$ cat src/rtl/tracker_pkg.sv
// Shared definitions for the tracker display path: scheduler states and the
// BCD range limits used when converting binary counters.
package tracker_pkg;

  typedef enum logic [2:0] {
    IDLE,
    CHK_STEP,
    WAIT_STEP,
    CHK_DIST,
    WAIT_DIST,
    COMMIT
  } state_t;

  localparam int unsigned BCD_MAX_BIN = 9999;
  localparam logic [15:0] BCD_SAT     = 16'h9999;

endpackage

$ cat src/rtl/refresh_timer.sv
// Free-running refresh divider: counts 0..DIV-1 while enabled, one-cycle tick
// on the wrap cycle, held at zero while disabled.
module refresh_timer #(
  parameter int unsigned DIV = 10000000
) (
  input  logic clk,
  input  logic rst_n,
  input  logic enable,
  output logic tick
);

  localparam int unsigned CW = (DIV > 1) ? $clog2(DIV) : 1;
  localparam logic [CW-1:0] LAST = CW'(DIV - 1);

  logic [CW-1:0] count;

  always_ff @(posedge clk or negedge rst_n) begin
    if (!rst_n) begin
      count <= '0;
    end else if (!enable || count == LAST) begin
      count <= '0;
    end else begin
      count <= count + CW'(1);
    end
  end

  assign tick = enable && (count == LAST);

endmodule

$ cat src/rtl/bcd_conv_scheduler.sv
// Shares one bin2bcd converter between the step and distance counters and
// publishes both BCD results as one coherent, registered pair.
module bcd_conv_scheduler
  import tracker_pkg::*;
#(
  parameter int unsigned BIN_W          = 16,
  parameter int unsigned BCD_W          = 16,
  parameter int unsigned REFRESH_CYCLES = 10000000,
  parameter int unsigned TIMEOUT_CYCLES = 64
) (
  input  logic             clk100Mhz,
  input  logic             rst,
  input  logic             enable,
  input  logic             force_refresh,
  input  logic [BIN_W-1:0] step_count,
  input  logic [BIN_W-1:0] distance,
  output logic             conv_start,
  output logic [BIN_W-1:0] conv_bin,
  input  logic             conv_done,
  input  logic [BCD_W-1:0] conv_bcd,
  output logic [BCD_W-1:0] bcd_step_count,
  output logic [BCD_W-1:0] bcd_distance,
  output logic             valid,
  output logic             busy,
  output logic             sat_flag,
  output logic             timeout_err
);

  // state     | meaning
  // IDLE      | waiting for a refresh request (timer tick, force or pending)
  // CHK_STEP  | range-check step snapshot, start its conversion
  // WAIT_STEP | waiting for step result or timeout
  // CHK_DIST  | range-check distance snapshot, start its conversion
  // WAIT_DIST | waiting for distance result or timeout
  // COMMIT    | pair visible on outputs, valid pulses

  localparam int unsigned TW = (TIMEOUT_CYCLES > 1) ? $clog2(TIMEOUT_CYCLES) : 1;
  localparam logic [BIN_W-1:0] MAX_BIN   = BIN_W'(BCD_MAX_BIN);
  localparam logic [BCD_W-1:0] SAT_BCD   = BCD_W'(BCD_SAT);
  localparam logic [TW-1:0]    WAIT_LOAD = TW'(TIMEOUT_CYCLES - 1);

  state_t           state, next_state;
  logic             tick, request, take, wait_load, timeout_hit, pending;
  logic [BIN_W-1:0] snap_step, snap_dist;
  logic [BCD_W-1:0] step_res, dist_res, step_res_d, dist_res_d;
  logic             step_sat, dist_sat, step_sat_d, dist_sat_d;
  logic [TW-1:0]    wait_cnt;

  refresh_timer #(.DIV(REFRESH_CYCLES)) u_refresh_timer (
    .clk    (clk100Mhz),
    .rst_n  (rst),
    .enable (enable),
    .tick   (tick)
  );

  assign request = tick | force_refresh;
  assign busy    = (state != IDLE);
  assign valid   = (state == COMMIT);

  always_ff @(posedge clk100Mhz or negedge rst) begin
    if (!rst) state <= IDLE;
    else      state <= next_state;
  end

  always_comb begin
    next_state  = state;
    conv_start  = 1'b0;
    conv_bin    = '0;
    take        = 1'b0;
    wait_load   = 1'b0;
    timeout_hit = 1'b0;
    step_res_d  = step_res;
    dist_res_d  = dist_res;
    step_sat_d  = step_sat;
    dist_sat_d  = dist_sat;
    case (state)
      IDLE: begin
        if (enable && (request || pending)) begin
          take       = 1'b1;
          next_state = CHK_STEP;
        end
      end
      CHK_STEP: begin
        conv_bin = snap_step;
        if (snap_step > MAX_BIN) begin
          step_res_d = SAT_BCD;
          step_sat_d = 1'b1;
          next_state = CHK_DIST;
        end else begin
          // A timed-out conversion falls back to the last published value.
          step_res_d = bcd_step_count;
          step_sat_d = 1'b0;
          conv_start = 1'b1;
          wait_load  = 1'b1;
          next_state = WAIT_STEP;
        end
      end
      WAIT_STEP: begin
        conv_bin = snap_step;
        if (conv_done) begin
          step_res_d = conv_bcd;
          next_state = CHK_DIST;
        end else if (wait_cnt == '0) begin
          timeout_hit = 1'b1;
          next_state  = CHK_DIST;
        end
      end
      CHK_DIST: begin
        conv_bin = snap_dist;
        if (snap_dist > MAX_BIN) begin
          dist_res_d = SAT_BCD;
          dist_sat_d = 1'b1;
          next_state = COMMIT;
        end else begin
          dist_res_d = bcd_distance;
          dist_sat_d = 1'b0;
          conv_start = 1'b1;
          wait_load  = 1'b1;
          next_state = WAIT_DIST;
        end
      end
      WAIT_DIST: begin
        conv_bin = snap_dist;
        if (conv_done) begin
          dist_res_d = conv_bcd;
          next_state = COMMIT;
        end else if (wait_cnt == '0) begin
          timeout_hit = 1'b1;
          next_state  = COMMIT;
        end
      end
      COMMIT:  next_state = IDLE;
      default: next_state = IDLE;
    endcase
  end

  always_ff @(posedge clk100Mhz or negedge rst) begin
    if (!rst) begin
      pending        <= 1'b0;
      snap_step      <= '0;
      snap_dist      <= '0;
      step_res       <= '0;
      dist_res       <= '0;
      step_sat       <= 1'b0;
      dist_sat       <= 1'b0;
      wait_cnt       <= '0;
      bcd_step_count <= '0;
      bcd_distance   <= '0;
      sat_flag       <= 1'b0;
      timeout_err    <= 1'b0;
    end else begin
      step_res <= step_res_d;
      dist_res <= dist_res_d;
      step_sat <= step_sat_d;
      dist_sat <= dist_sat_d;

      if (state == IDLE)  pending <= 1'b0;
      else if (request)   pending <= 1'b1;

      if (take) begin
        snap_step <= step_count;
        snap_dist <= distance;
      end

      if (wait_load)            wait_cnt <= WAIT_LOAD;
      else if (wait_cnt != '0)  wait_cnt <= wait_cnt - TW'(1);

      if (timeout_hit) timeout_err <= 1'b1;

      // Load on entry so the pair is on the outputs during the COMMIT cycle.
      if (next_state == COMMIT) begin
        bcd_step_count <= step_res_d;
        bcd_distance   <= dist_res_d;
        sat_flag       <= step_sat_d | dist_sat_d;
      end
    end
  end

endmodule
$ cat config.mk
export PLATFORM = asap7
export DESIGN_NAME = bcd_conv_scheduler
export DESIGN_NICKNAME = d
export VERILOG_FILES = /design/src/rtl/tracker_pkg.sv /design/src/rtl/refresh_timer.sv /design/src/rtl/bcd_conv_scheduler.sv
export SDC_FILE = /design/constraint.sdc
export NUM_CORES = 1
export LEC_CHECK = 0
export BUFFER_PORTS_ARGS = -buffer_cell BUFx2_ASAP7_75t_R
export CORE_MARGIN = 1.5
export CORE_UTILIZATION = 30
export CORNER = WC
export CTS_CLUSTER_SIZE = 24
export DETAILED_ROUTE_END_ITERATION = 16
export SYNTH_ARGS = -nofsm -noshare
export SYNTH_HDL_FRONTEND = slang
export SYNTH_SLANG_ARGS = --single-unit
$ cat constraint.sdc
# times in ps, capacitances in fF
create_clock -name clk100Mhz -period 510 [get_ports clk100Mhz]
set_input_delay 25.5 -clock clk100Mhz [delete_from_list [all_inputs] [get_ports clk100Mhz]]
set_output_delay 25.5 -clock clk100Mhz [all_outputs]
set_load 2 [all_outputs]
# Word-level counts from Yosys, hierarchy flattened
# Cells that the tools add are included.
# totals
ff_bits	134
inputBits	53
out_inout_bits	53
elab_cells	73
# classes
add_sub_neg	2
n_lt_le_gt_ge	2
n_eq_ne	7
n_mux	32
bitwise_logic	2
n_reduce_logical	14
# ops
operator	n
16-bit one-hot mux with 2 select lines	3
16-bit two-way mux	4
16-bit by 14-bit greater-than comparator with 1-bit output, second input constant	2
24-bit by 1-bit adder with 24-bit output, second input constant	1
24-bit equality test, second input constant	1
24-bit two-way mux	1
1-bit two-way mux	15
3-bit two-way mux	5
3-bit one-hot mux with 5 select lines	1
6-bit two-way mux	2
3-bit equality test, second input constant	3
3-bit by 2-bit equality test with 1-bit output, second input constant	2
6-bit zero test	1
6-bit nonzero test	1
2-bit OR reduction	3
6-bit by 1-bit subtractor with 6-bit output, second input constant	1
2-bit nonzero test	2
3-bit by 1-bit equality test with 1-bit output, second input constant	1
3-bit zero test	1
3-bit nonzero test	1
1-bit logical AND	2
1-bit logical OR	2
1-bit bitwise OR	2
1-bit one-hot mux with 2 select lines	1
1-bit zero test	1

# Logic depth before layout (Yosys ltp)
# Gate-level depths: netlist of run 1.
# logic_depth
depth_word	8
mapped_depth	8
depth_no_buf	5

# Hierarchy
# A second synthesis of run 1 with hierarchy kept.
# unflattened
hier_cells	637
area_unflattened_um2	98.546
# by_module_without_submodules
module	instances	cells_per_inst	area_per_inst_um2	seq_area_each_um2
bcd_conv_scheduler	1	520	80.336	41.699
refresh_timer	1	117	18.210	9.098

# Worst setup path before layout of run 1
# Ideal clock, no wire load.
# synth_path
path_kind	flip-flop to flip-flop
startpoint	reg u_refresh_timer.count[0]
endpoint	reg u_refresh_timer.count[18]
arrival_ps	444.9
required_ps	476.1
slack_ps	31.2
path_stages_with_launch	8
period_less_slack_ps	478.8
cell_sequence	DFFASRHQNx1 -> OR4x1 -> BUFx3 -> OR3x1 -> BUFx2 -> OR4x1 -> XOR2x2 -> AND2x2
# synth_between
elab_chain_cells	3
word_cells_on_any_way	4
cone_classes	1 x add/sub; 1 x eq/ne; 1 x mux; 1 x reduce/logical
# synth_rtl
element	line_no	source
start, declared	refresh_timer.sv:15	logic [CW-1:0] count;
start signal, assigned	refresh_timer.sv:23	count <= count + CW'(1);
branches (longest 2 deep; another with 24-bit by 1-bit adder with 24-bit output)	n/a	
24-bit two-way mux (*)	refresh_timer.sv:20	end else if (!enable || count == LAST) begin
# Every way passes the cells marked *.
# A chain may end at the register's enable or synchronous reset.

# Worst setup path in the final report of run 1
# layout_path
startpoint	reg snap_dist[8]
endpoint	reg bcd_step_count[8]
# layout_between
elab_chain_cells	4
# layout_rtl
element	line_no	source
start, declared	bcd_conv_scheduler.sv:44	logic [BIN_W-1:0] snap_step, snap_dist;
start signal, assigned	bcd_conv_scheduler.sv:162	snap_dist <= distance;
16-bit by 14-bit greater-than comparator with 1-bit output	bcd_conv_scheduler.sv:110	if (snap_dist > MAX_BIN) begin
1-bit two-way mux	bcd_conv_scheduler.sv:110	
3-bit one-hot mux with 5 select lines	bcd_conv_scheduler.sv:76	case (state)
3-bit equality test	bcd_conv_scheduler.sv:171	if (next_state == COMMIT) begin
end signal, assigned	bcd_conv_scheduler.sv:172	bcd_step_count <= step_res_d;
end, declared	bcd_conv_scheduler.sv:21	output logic [BCD_W-1:0] bcd_step_count,
# No other way between the ends.

==> results of run 1 <==
state kept, by name, indices dropped and copies added, names as in the netlist:
name	cells
u_refresh_timer.count	24
bcd_distance	16
bcd_step_count	16
dist_res	16
snap_dist	16
snap_step	16
step_res	16
wait_cnt	6
state	3
dist_sat	1
pending	1
sat_flag	1
step_sat	1
timeout_err	1
per-stage QoR:
step	setup TNS, ps	hold WS [ps]	setup WS [ps]	utilization, %
finish	0	7.60	14.7	41.9
global route	-5.67	1.56	-1.75	41.9
CTS	0	0.336	0.846	41.4
detailed placement	0	61.9	34.1	36.0
global placement	0	61.8	39.3	36.0
floorplan	0	-2.75	31.2	-
layout make-up:
type	instances	area [sq um]
repair buffers	306	23.3
tie cells	134	5.86
flip-flops and latches	134	50.8
clock inverters	5	0.408
clock buffers	26	4.68
well taps	130	3.79
fillers	1520	182
inverters	83	3.65
multi-input cells	348	38.4
power by group through the flow:
stage	Clock [W]	Sequential (W)	Combinational (W)
final	0.000245	0.000421	0.000627
after global routing	0.000257	0.000426	0.000662
after CTS	0.000248	0.000422	0.000614
after detailed placement	0	0.000430	0.000542
after global placement	0	0.000428	0.000539
after floorplan	0	0.000424	0.000429
routing by layer:
layer	vias up	wire length, um	GRT usage, %
M1	2836	-	-
M2	4262	929	15.2
M3	428	1180	13.5
M4	64	221	2.09
M5	0	62	1.52
M6	0	0	0
M7	-	0	0
tightest hold or removal path: stages:
cell	delay, ps
BUFx2_ASAP7_75t_R	23
BUFx2_ASAP7_75t_R	30
AO32x1_ASAP7_75t_R	35
AO221x1_ASAP7_75t_R	38
worst max-delay path by stage:
stage                                  startpoint                             endpoint  slack, ps  cells after the start
3_5_place_dp   u_refresh_timer.count[7]$_DFF_PN0_  u_refresh_timer.count[14]$_DFF_PN0_         34                      6
5_1_grt                        state[1]$_DFF_PN0_                         conv_bin[11]         -2                      5
3_3_place_gp   u_refresh_timer.count[7]$_DFF_PN0_  u_refresh_timer.count[14]$_DFF_PN0_         39                      6
2_1_floorplan  u_refresh_timer.count[0]$_DFF_PN0_  u_refresh_timer.count[18]$_DFF_PN0_         31                      7
4_1_cts                 snap_dist[13]$_DFFE_PN0P_                           conv_start        0.8                      5
6_report                 snap_dist[8]$_DFFE_PN0P_        bcd_step_count[8]$_DFFE_PN0P_         15                      7
cell usage in the layout, fill, tap and decap left out, drive strengths merged:
master     synthesis  routed
OA22               8       8
AND3              25      25
BUF               43     332
DFFASRHQN        134     134
INV               83      88
XOR2               4       4
OR4               11      11
AO21              39      39
NAND3              1       1
NOR3               1       1
OA31               1       1
AOI22              8       8
OA211              8       8
NOR2               7       7
OR2                9       9
OR3               42      42
AO222             16      16
AO32               8       8
AO31               1       1
NAND2             27      27
AOI21             39      39
OAI22             16      16
OR5                2       2
XNOR2              4       4
AND4               8       8
AO221              8       8
AND5               4       4
OAI21              7       7
OA21              25      25
AND2              17      19
TIEHI              1     134
repair_timing:
item,4_1_cts,5_1_grt
endpoints found under the hold margin,156,9
pin swaps,6,6
hold buffers,133,6
cloned,0,2
endpoints found under the setup margin,17,25
setup buffers,16,9
kinds of logic after synthesis:
kind of cell              synth area share (%)
AOI/OAI and AO/OA                         23.3
and+or+nand+nor                           14.7
DFF                                       53.2
buffers and inverters                     7.26
xor gates and xnor gates                  1.36
other                                   0.0458
==> implementation parameters, run 1 <==
Parameter                              Value

Flow run
  Max-cap violations ... 0

Setup path
  Worst setup EP type ... flip-flop
  CP Data Arrival Time ... 585 ps
  Cell mode on critical path ... OR4x1_ASAP7_75t_R
  Capture instance of the worst register-to-register path ... bcd_step_count[8]$_DFFE_PN0P_
  R2r worst-path depth ... 7
  Slowest CP cell ... DFFASRHQNx1_ASAP7_75t_R
  Maximum single-stage delay on the critical path ... 94 ps
  Critical path class ... reg2reg
  Critical R2R Launch ... snap_dist[8]$_DFFE_PN0P_
  Crit Path Max Fanout ... 23
  Critical Path Source Type ... flip-flop
  Slack of the worst reg-to-reg path ... 15 ps
  Cell chain of the critical path ... OR4x1 -> OR4x1 -> BUFx2 -> AOI21x1 -> BUFx3 -> OR3x1 -> OA21x2
  Crit path required time ... 599 ps
  Buffer and inverter count on the worst path ... 2
  Cell family with the largest share of critical-path delay ... simple AND/OR/NAND/NOR gates

Floorplanning
  Die ar. ... 434 sq um
  Num rows ... 65
  CORE AREA ... 313 sq um
  Starting utilization of the core area ... 30.5%
  Die extent in x ... 20.8 um
  Count of pins on the block boundary ... 106
  Die Y ... 20.8 um

Synth
  Most instantiated flip-flop cell in the synthesis netlist ... DFFASRHQNx1_ASAP7_75t_R
  Share of Yosys cell area claimed by the top area cell type ... 53.2%
  Top area cells in the synthesized netlist ... DFFASRHQNx1_ASAP7_75t_R (53%), AOI21x1_ASAP7_75t_R (4.8%), OR3x1_ASAP7_75t_R (3.9%)
  Sequential-to-total area share from yosys stat ... 53.2%
  Number of synthesized register bits ... 134
  Top cell types by occurrence after synthesis ... DFFASRHQNx1_ASAP7_75t_R (134), INVx1_ASAP7_75t_R (83), OR3x1_ASAP7_75t_R (42)
  Synth Area per Inst ... 0.157 sq um
  Post-synthesis instance area ... 95.4 sq um
  Proportion of register bits with asynchronous set or reset after synthesis ... 100%
  Cells after Synth ... 607
  Library cells used by synthesis ... 34
  Area leader, netlist ... DFFASRHQNx1_ASAP7_75t_R
  Warnings, synthesis ... 1
  Most common cell in the synthesized netlist ... DFFASRHQNx1_ASAP7_75t_R

CTS
  Max H-tree Level ... 4
  Number of buffers on the longest clock path ... 2
  Clock tree from TritonCTS ... built
  Inserted Clock Buffers ... 17
  Worst skew pair latency ... 124 ps
  Root cell of the clock tree ... BUFx4_ASAP7_75t_R
  Clock slew at reported path FFs ... 23 ps
  Clock tree sinks ... 134

Final layout
  # nets final ... 1,077
  Fin cells ... 1,166
  Share of layout cells above drive strength 1 ... 42.1%
  Antenna fix cells ... 0
  Post-Layout Inst Area ... 131 sq um
  Synth-to-layout area growth ... 37.2%

Worst hold path
  Hold Path Depth ... 4
  Hold Path End ... step_res[12]$_DFF_PN0_
  Hold wc startpoint ... conv_bcd[12]
  Worst hold path class ... in2reg

Global route
  GRT Residual Overflow ... 0
  Maximum number of pins on one net before global-route repair ... 62
  GRT Total Usage ... 6.64%
  Via count of the first global-routing pass ... 7,026
  Global-route wire length before repair ... 3710 um

Timing
  Max Freq ... 2.02 GHz
  Actual slew at the worst max-slew pin ... 173 ps
  Number of failing hold endpoints at the final stage ... 0
  Final period util ... 97.1%
  Final Max Tran Viols ... 0
  # setup viols final ... 0
  Slew Limit Headroom ... 46.0%
  Clock period minus final worst setup slack ... 495 ps
  Final Skew ... 8.96 ps

Detailed routing
  First-pass iteration count of the detailed router ... 4
  Final ANT Viol Nets ... 0
  Iter 0 DRT Violations ... 249
  Via/cell ratio ... 6.51
  DRC viols ... 0
  Total Routed Length ... 2400 um
  Routed WL per cell ... 2.06 um
  Total number of vias ... 7,590

Placement
  Estimated wirelength of the detail-placed design ... 1640 um
  Cell count after placement ... 969
  Port Buffers ... 105
  Gp weighted congestion ... 0.550
  Placed cell area ... 113 sq um

Status
  Result of the run ... complete, no violations

Power
  P per Cell Area ... 9880 nW/um^2
  Portion of total power attributed to sequential cells ... 32.5%
  Share of total power consumed by net switching ... 35.6%
  Internal power of the cells ... 0.000831 W
  Logic pwr share ... 48.5%
  Worst voltage drop across the vdd grid ... 2.99 mV
  Clock network fraction of design power ... 19.0%
  Static leakage ... 1280 nW
  Total Power Consumption ... 0.00129 W
  Switching Power ... 0.000460 W
Note: power is estimated with default switching activity, not from simulation.
==> run 2, diff against run 1 <==
Settings changed: ABC_AREA from default to 1, TNS_END_PERCENT from default to 30.
==> run 2 against run 1 <==
Effect of this change: flip-flop and latch count did not move; largest cell class is now multi-input combinational cells; via count rose by 16%; routed wire length rose by 16%; register-to-register slack improved by 6 ps; critical endpoint is now conv_bin[15]; utilization fell by 2.7 points; fmax fell by 2.9%.
==> implementation parameters, run 2 <==
Parameter                              Value

Status
  Result of the run ... complete, no violations

Placement
  Estimated wirelength of the detail-placed design ... 1980 um (+21%)
  Placed cell area ... 137 sq um (+21%)
  Port Buffers ... 105 (unchanged)
  Gp weighted congestion ... 0.560 (+1.8%)

CTS
  Inserted Clock Buffers ... 17 (unchanged)
  Number of buffers on the longest clock path ... 2 (unchanged)
  Worst skew pair latency ... 126 ps (+2 ps)
  Clock slew at reported path FFs ... 23 ps (about the same)
  Clock tree from TritonCTS ... built
  Root cell of the clock tree ... BUFx4_ASAP7_75t_R
  Max H-tree Level ... 4 (unchanged)
  Clock tree sinks ... 134 (unchanged)

Floorplanning
  Starting utilization of the core area ... 30.5% (about the same)
  Num rows ... 73 (+12%)
  Count of pins on the block boundary ... 106 (unchanged)
  CORE AREA ... 393 sq um (+26%)
  Die Y ... 23.0 um (+10%)
  Die ar. ... 528 sq um (+22%)
  Die extent in x ... 23.0 um (+10%)

Synth
  Share of Yosys cell area claimed by the top area cell type ... 42.4% (-11 points)
  Largest family of logic cells by synthesized area ... simple AND/OR/NAND/NOR gates
  Warnings, synthesis ... 1 (unchanged)
  Post-synthesis instance area ... 120 sq um (+26%)
  Area fraction in compound gates after synthesis ... 17.8% (-5.5 points)
  Area leader, netlist ... DFFASRHQNx1_ASAP7_75t_R
  Number of synthesized register bits ... 134 (unchanged)
  Library cells used by synthesis ... 30 (-12%)
  Top area cells in the synthesized netlist ... DFFASRHQNx1_ASAP7_75t_R (42%), NAND3x1_ASAP7_75t_R (9.9%), NAND2x1_ASAP7_75t_R (9.4%)
  Top cell types by occurrence after synthesis ... INVx1_ASAP7_75t_R (150), DFFASRHQNx1_ASAP7_75t_R (134), NAND2x1_ASAP7_75t_R (129)
  Sequential-to-total area share from yosys stat ... 42.4% (-11 points)
  Synthesized-area fraction occupied by xor and xnor cells ... 0.669% (-0.69 points)
  Adder-Cell Fraction of Synth Area ... 0% (unchanged)
  Basic-gate share of the synthesized area counting and, or, nand and nor cells ... 30.6% (+16 points)
  Cells after Synth ... 863 (+42%)
  Most common cell in the synthesized netlist ... INVx1_ASAP7_75t_R
  Most instantiated flip-flop cell in the synthesis netlist ... DFFASRHQNx1_ASAP7_75t_R
  Proportion of register bits with asynchronous set or reset after synthesis ... 100% (unchanged)
  Synth Area per Inst ... 0.139 sq um (-12%)

Setup path
  Maximum single-stage delay on the critical path ... 115 ps (+21 ps)
  Critical R2R Launch ... state[2]$_DFF_PN0_
  CP Data Arrival Time ... 484 ps (-100 ps)
  Cell chain of the critical path ... BUFx3 -> AND3x4 -> NOR2x2 -> INVx4 -> AO22x2 -> BUFx3
  Crit path required time ... 485 ps (-115 ps)
  Cell mode on critical path ... BUFx3_ASAP7_75t_R
  Capture instance of the worst register-to-register path ... bcd_distance[14]$_DFFE_PN0P_
  Crit Path Max Fanout ... 6 (-74%)
  Slowest CP cell ... DFFASRHQNx1_ASAP7_75t_R
  Worst setup EP type ... output pin
  CP startpoint ... state[0]$_DFF_PN0_
  Critical path class ... reg2out
  Critical Path Source Type ... flip-flop
  Slack of the worst reg-to-reg path ... 21 ps (+6 ps)
  R2r worst-path depth ... 7 (unchanged)

Global route
  Via count of the first global-routing pass ... 8,240 (+17%)
  GRT Total Usage ... 6.52% (-0.11 points)
  Maximum number of pins on one net before global-route repair ... 60 (-3.2%)
  GRT Residual Overflow ... 0 (unchanged)
  Global-route wire length before repair ... 4390 um (+19%)

Timing
  Max Freq ... 1.96 GHz (-2.9%)
  # setup viols final ... 0 (unchanged)
  Setup repair after global routing missed its margin ... yes
  Final period util ... 100% (+2.9 points)
  Clock period minus final worst setup slack ... 510 ps (+14.6 ps)
  Slew Limit Headroom ... 34.1% (-12 points)
  Number of failing hold endpoints at the final stage ... 0 (unchanged)
  Actual slew at the worst max-slew pin ... 211 ps (+38.1 ps)
  Final Skew ... 8.84 ps (-0.121 ps)
  Final Max Tran Viols ... 0 (unchanged)

Worst hold path
  Hold Path End ... snap_step[9]$_DFFE_PN0P_
  Worst hold path class ... in2reg
  Hold Path Depth ... 6 (+2)
  Hold wc startpoint ... step_count[9]

Power
  Static leakage ... 1470 nW (+15%)
  Worst voltage drop across the vdd grid ... 3.12 mV (+4.5%)
  P per Cell Area ... 9200 nW/um^2 (-6.8%)

Final layout
  Commonest non-fill, non-tap cells in the layout ... BUFx2_ASAP7_75t_R (237), INVx1_ASAP7_75t_R (146), DFFASRHQNx1_ASAP7_75t_R (134), TIEHIx1_ASAP7_75t_R (134), NAND2x1_ASAP7_75t_R (129)
  Post-Layout Inst Area ... 154 sq um (+18%)
  Commonest non-fill, non-tap cell in the layout ... BUFx2_ASAP7_75t_R
  Share of layout cells above drive strength 1 ... 31.3% (-11 points)
  Top reg by flops ... u_refresh_timer.count
  # nets final ... 1,299 (+21%)
  Final core utilization ... 39.2% (-2.7 points)
  Synth-to-layout area growth ... 28.5%
  Max reg flops ... 24 (unchanged)
  Antenna fix cells ... 0 (unchanged)

Detailed routing
  Routed WL per cell ... 1.99 um (-3.4%)
  Final ANT Viol Nets ... 0 (unchanged)
  Total number of vias ... 8,822 (+16%)
  DRC viols ... 0 (unchanged)
  Iter 0 DRT Violations ... 127 (-49%)
  Routed M2 length ... 1070 um (+16%)
  First-pass iteration count of the detailed router ... 4 (unchanged)
  M3 layer wire length in the routed design ... 1400 um (+18%)
  M4 wire length ... 252 um (+14%)
  Via/cell ratio ... 6.28 (-3.5%)
  Total Routed Length ... 2790 um (+16%)

Flow run
  Max-cap violations ... 0 (unchanged)
-- run 2: changes by cell type after synthesis, sizes merged, moves of 11 or more --
cell	change
NOR2	+47
OAI21	+57
OA21	-21
OR4	-11
AOI21	+16
INV	+75
AO222	-16
AO22	+16
AND2	+20
AO21	-19
NAND3	+74
OR3	-36
NAND2	+105
-- run 2: kinds of logic (layout without fill, tap and decap cells) --
group / after synthesis / count (layout)
other cells: 1 / 134
buf+inv: 196 / 459
xor+xnor: 5 / 5
flops: 134 / 134
compound gates: 181 / 181
simple gates: 346 / 346
-- run 2: layer usage --
layer / GRT usage [%] / up-vias / part of all wire [%]
M1: - / 3370 / -
M2: 14.9 / 4935 / 39
M3: 13.2 / 446 / 50
M4: 2.05 / 71 / 9.0
M5: 1.60 / 0 / 2.3
M6: 0 / 0 / 0
M7: 0 / - / 0
-- run 2: worst max path at each step --
stage | endpoint | slack (ps) | depth (start not counted)
6_report | conv_bin[15] | 0.1 | 6
5_1_grt | conv_bin[6] | -19 | 6
4_1_cts | conv_bin[11] | -0.8 | 6
3_5_place_dp | bcd_distance[14]$_DFFE_PN0P_ | 38 | 8
3_3_place_gp | bcd_distance[14]$_DFFE_PN0P_ | 46 | 6
2_1_floorplan | u_refresh_timer.count[18]$_DFF_PN0_ | 75 | 10
-- run 2: repair_timing --
action / in CTS / in global routing
endpoints found under the setup margin: 17 / 20
cloned: 3 / 0
pin swaps: 13 / 12
hold endpoints to repair: 131 / 1
setup buffers: 8 / 4
hold buffers: 122 / 1
-- run 2: stage by stage --
step / total power [W] / setup WS, ps / TNS, ps / cells / hold WS (ps)
after floorplan: 0.000964 / 74.6 / 0 / 996 / -2.75
after global placement: 0.00110 / 46.1 / 0 / 1235 / 51.9
after detailed placement: 0.00110 / 38.1 / 0 / 1235 / 49.3
after CTS: 0.00141 / -0.793 / -1.47 / 1400 / 2.40
after global routing: 0.00148 / -18.8 / -256 / 1405 / 0.462
final: 0.00142 / 0.145 / 0 / 1405 / 6.19
-- run 2: area by class of cell --
class | instances | area (sq um)
Clock inverter | 10 | 0.816
Multi-Input combinational cell | 532 | 59.4
Inverter | 158 | 7.19
Timing Repair Buffer | 267 | 21.1
Clock buffer | 22 | 4.30
Tie cell | 134 | 5.86
Timing Repair inverter | 2 | 0.190
Sequential cell | 134 | 50.8
Fill cell | 1955 | 239
Tap cell | 146 | 4.26
-- run 2: critical path: cells and delay by family, from the launching register on --
family / cells / cell delay (ps)
flops: 1 / 115
buf+inv: 3 / 106
simple gates: 2 / 89
compound gates: 1 / 47
-- run 2: power breakdown --
part | switching (W) | internal [W]
combinational | 0.000454 | 0.000314
sequential | 0.0000491 | 0.000352
clock | 0.000103 | 0.000143
total | 0.000606 | 0.000809
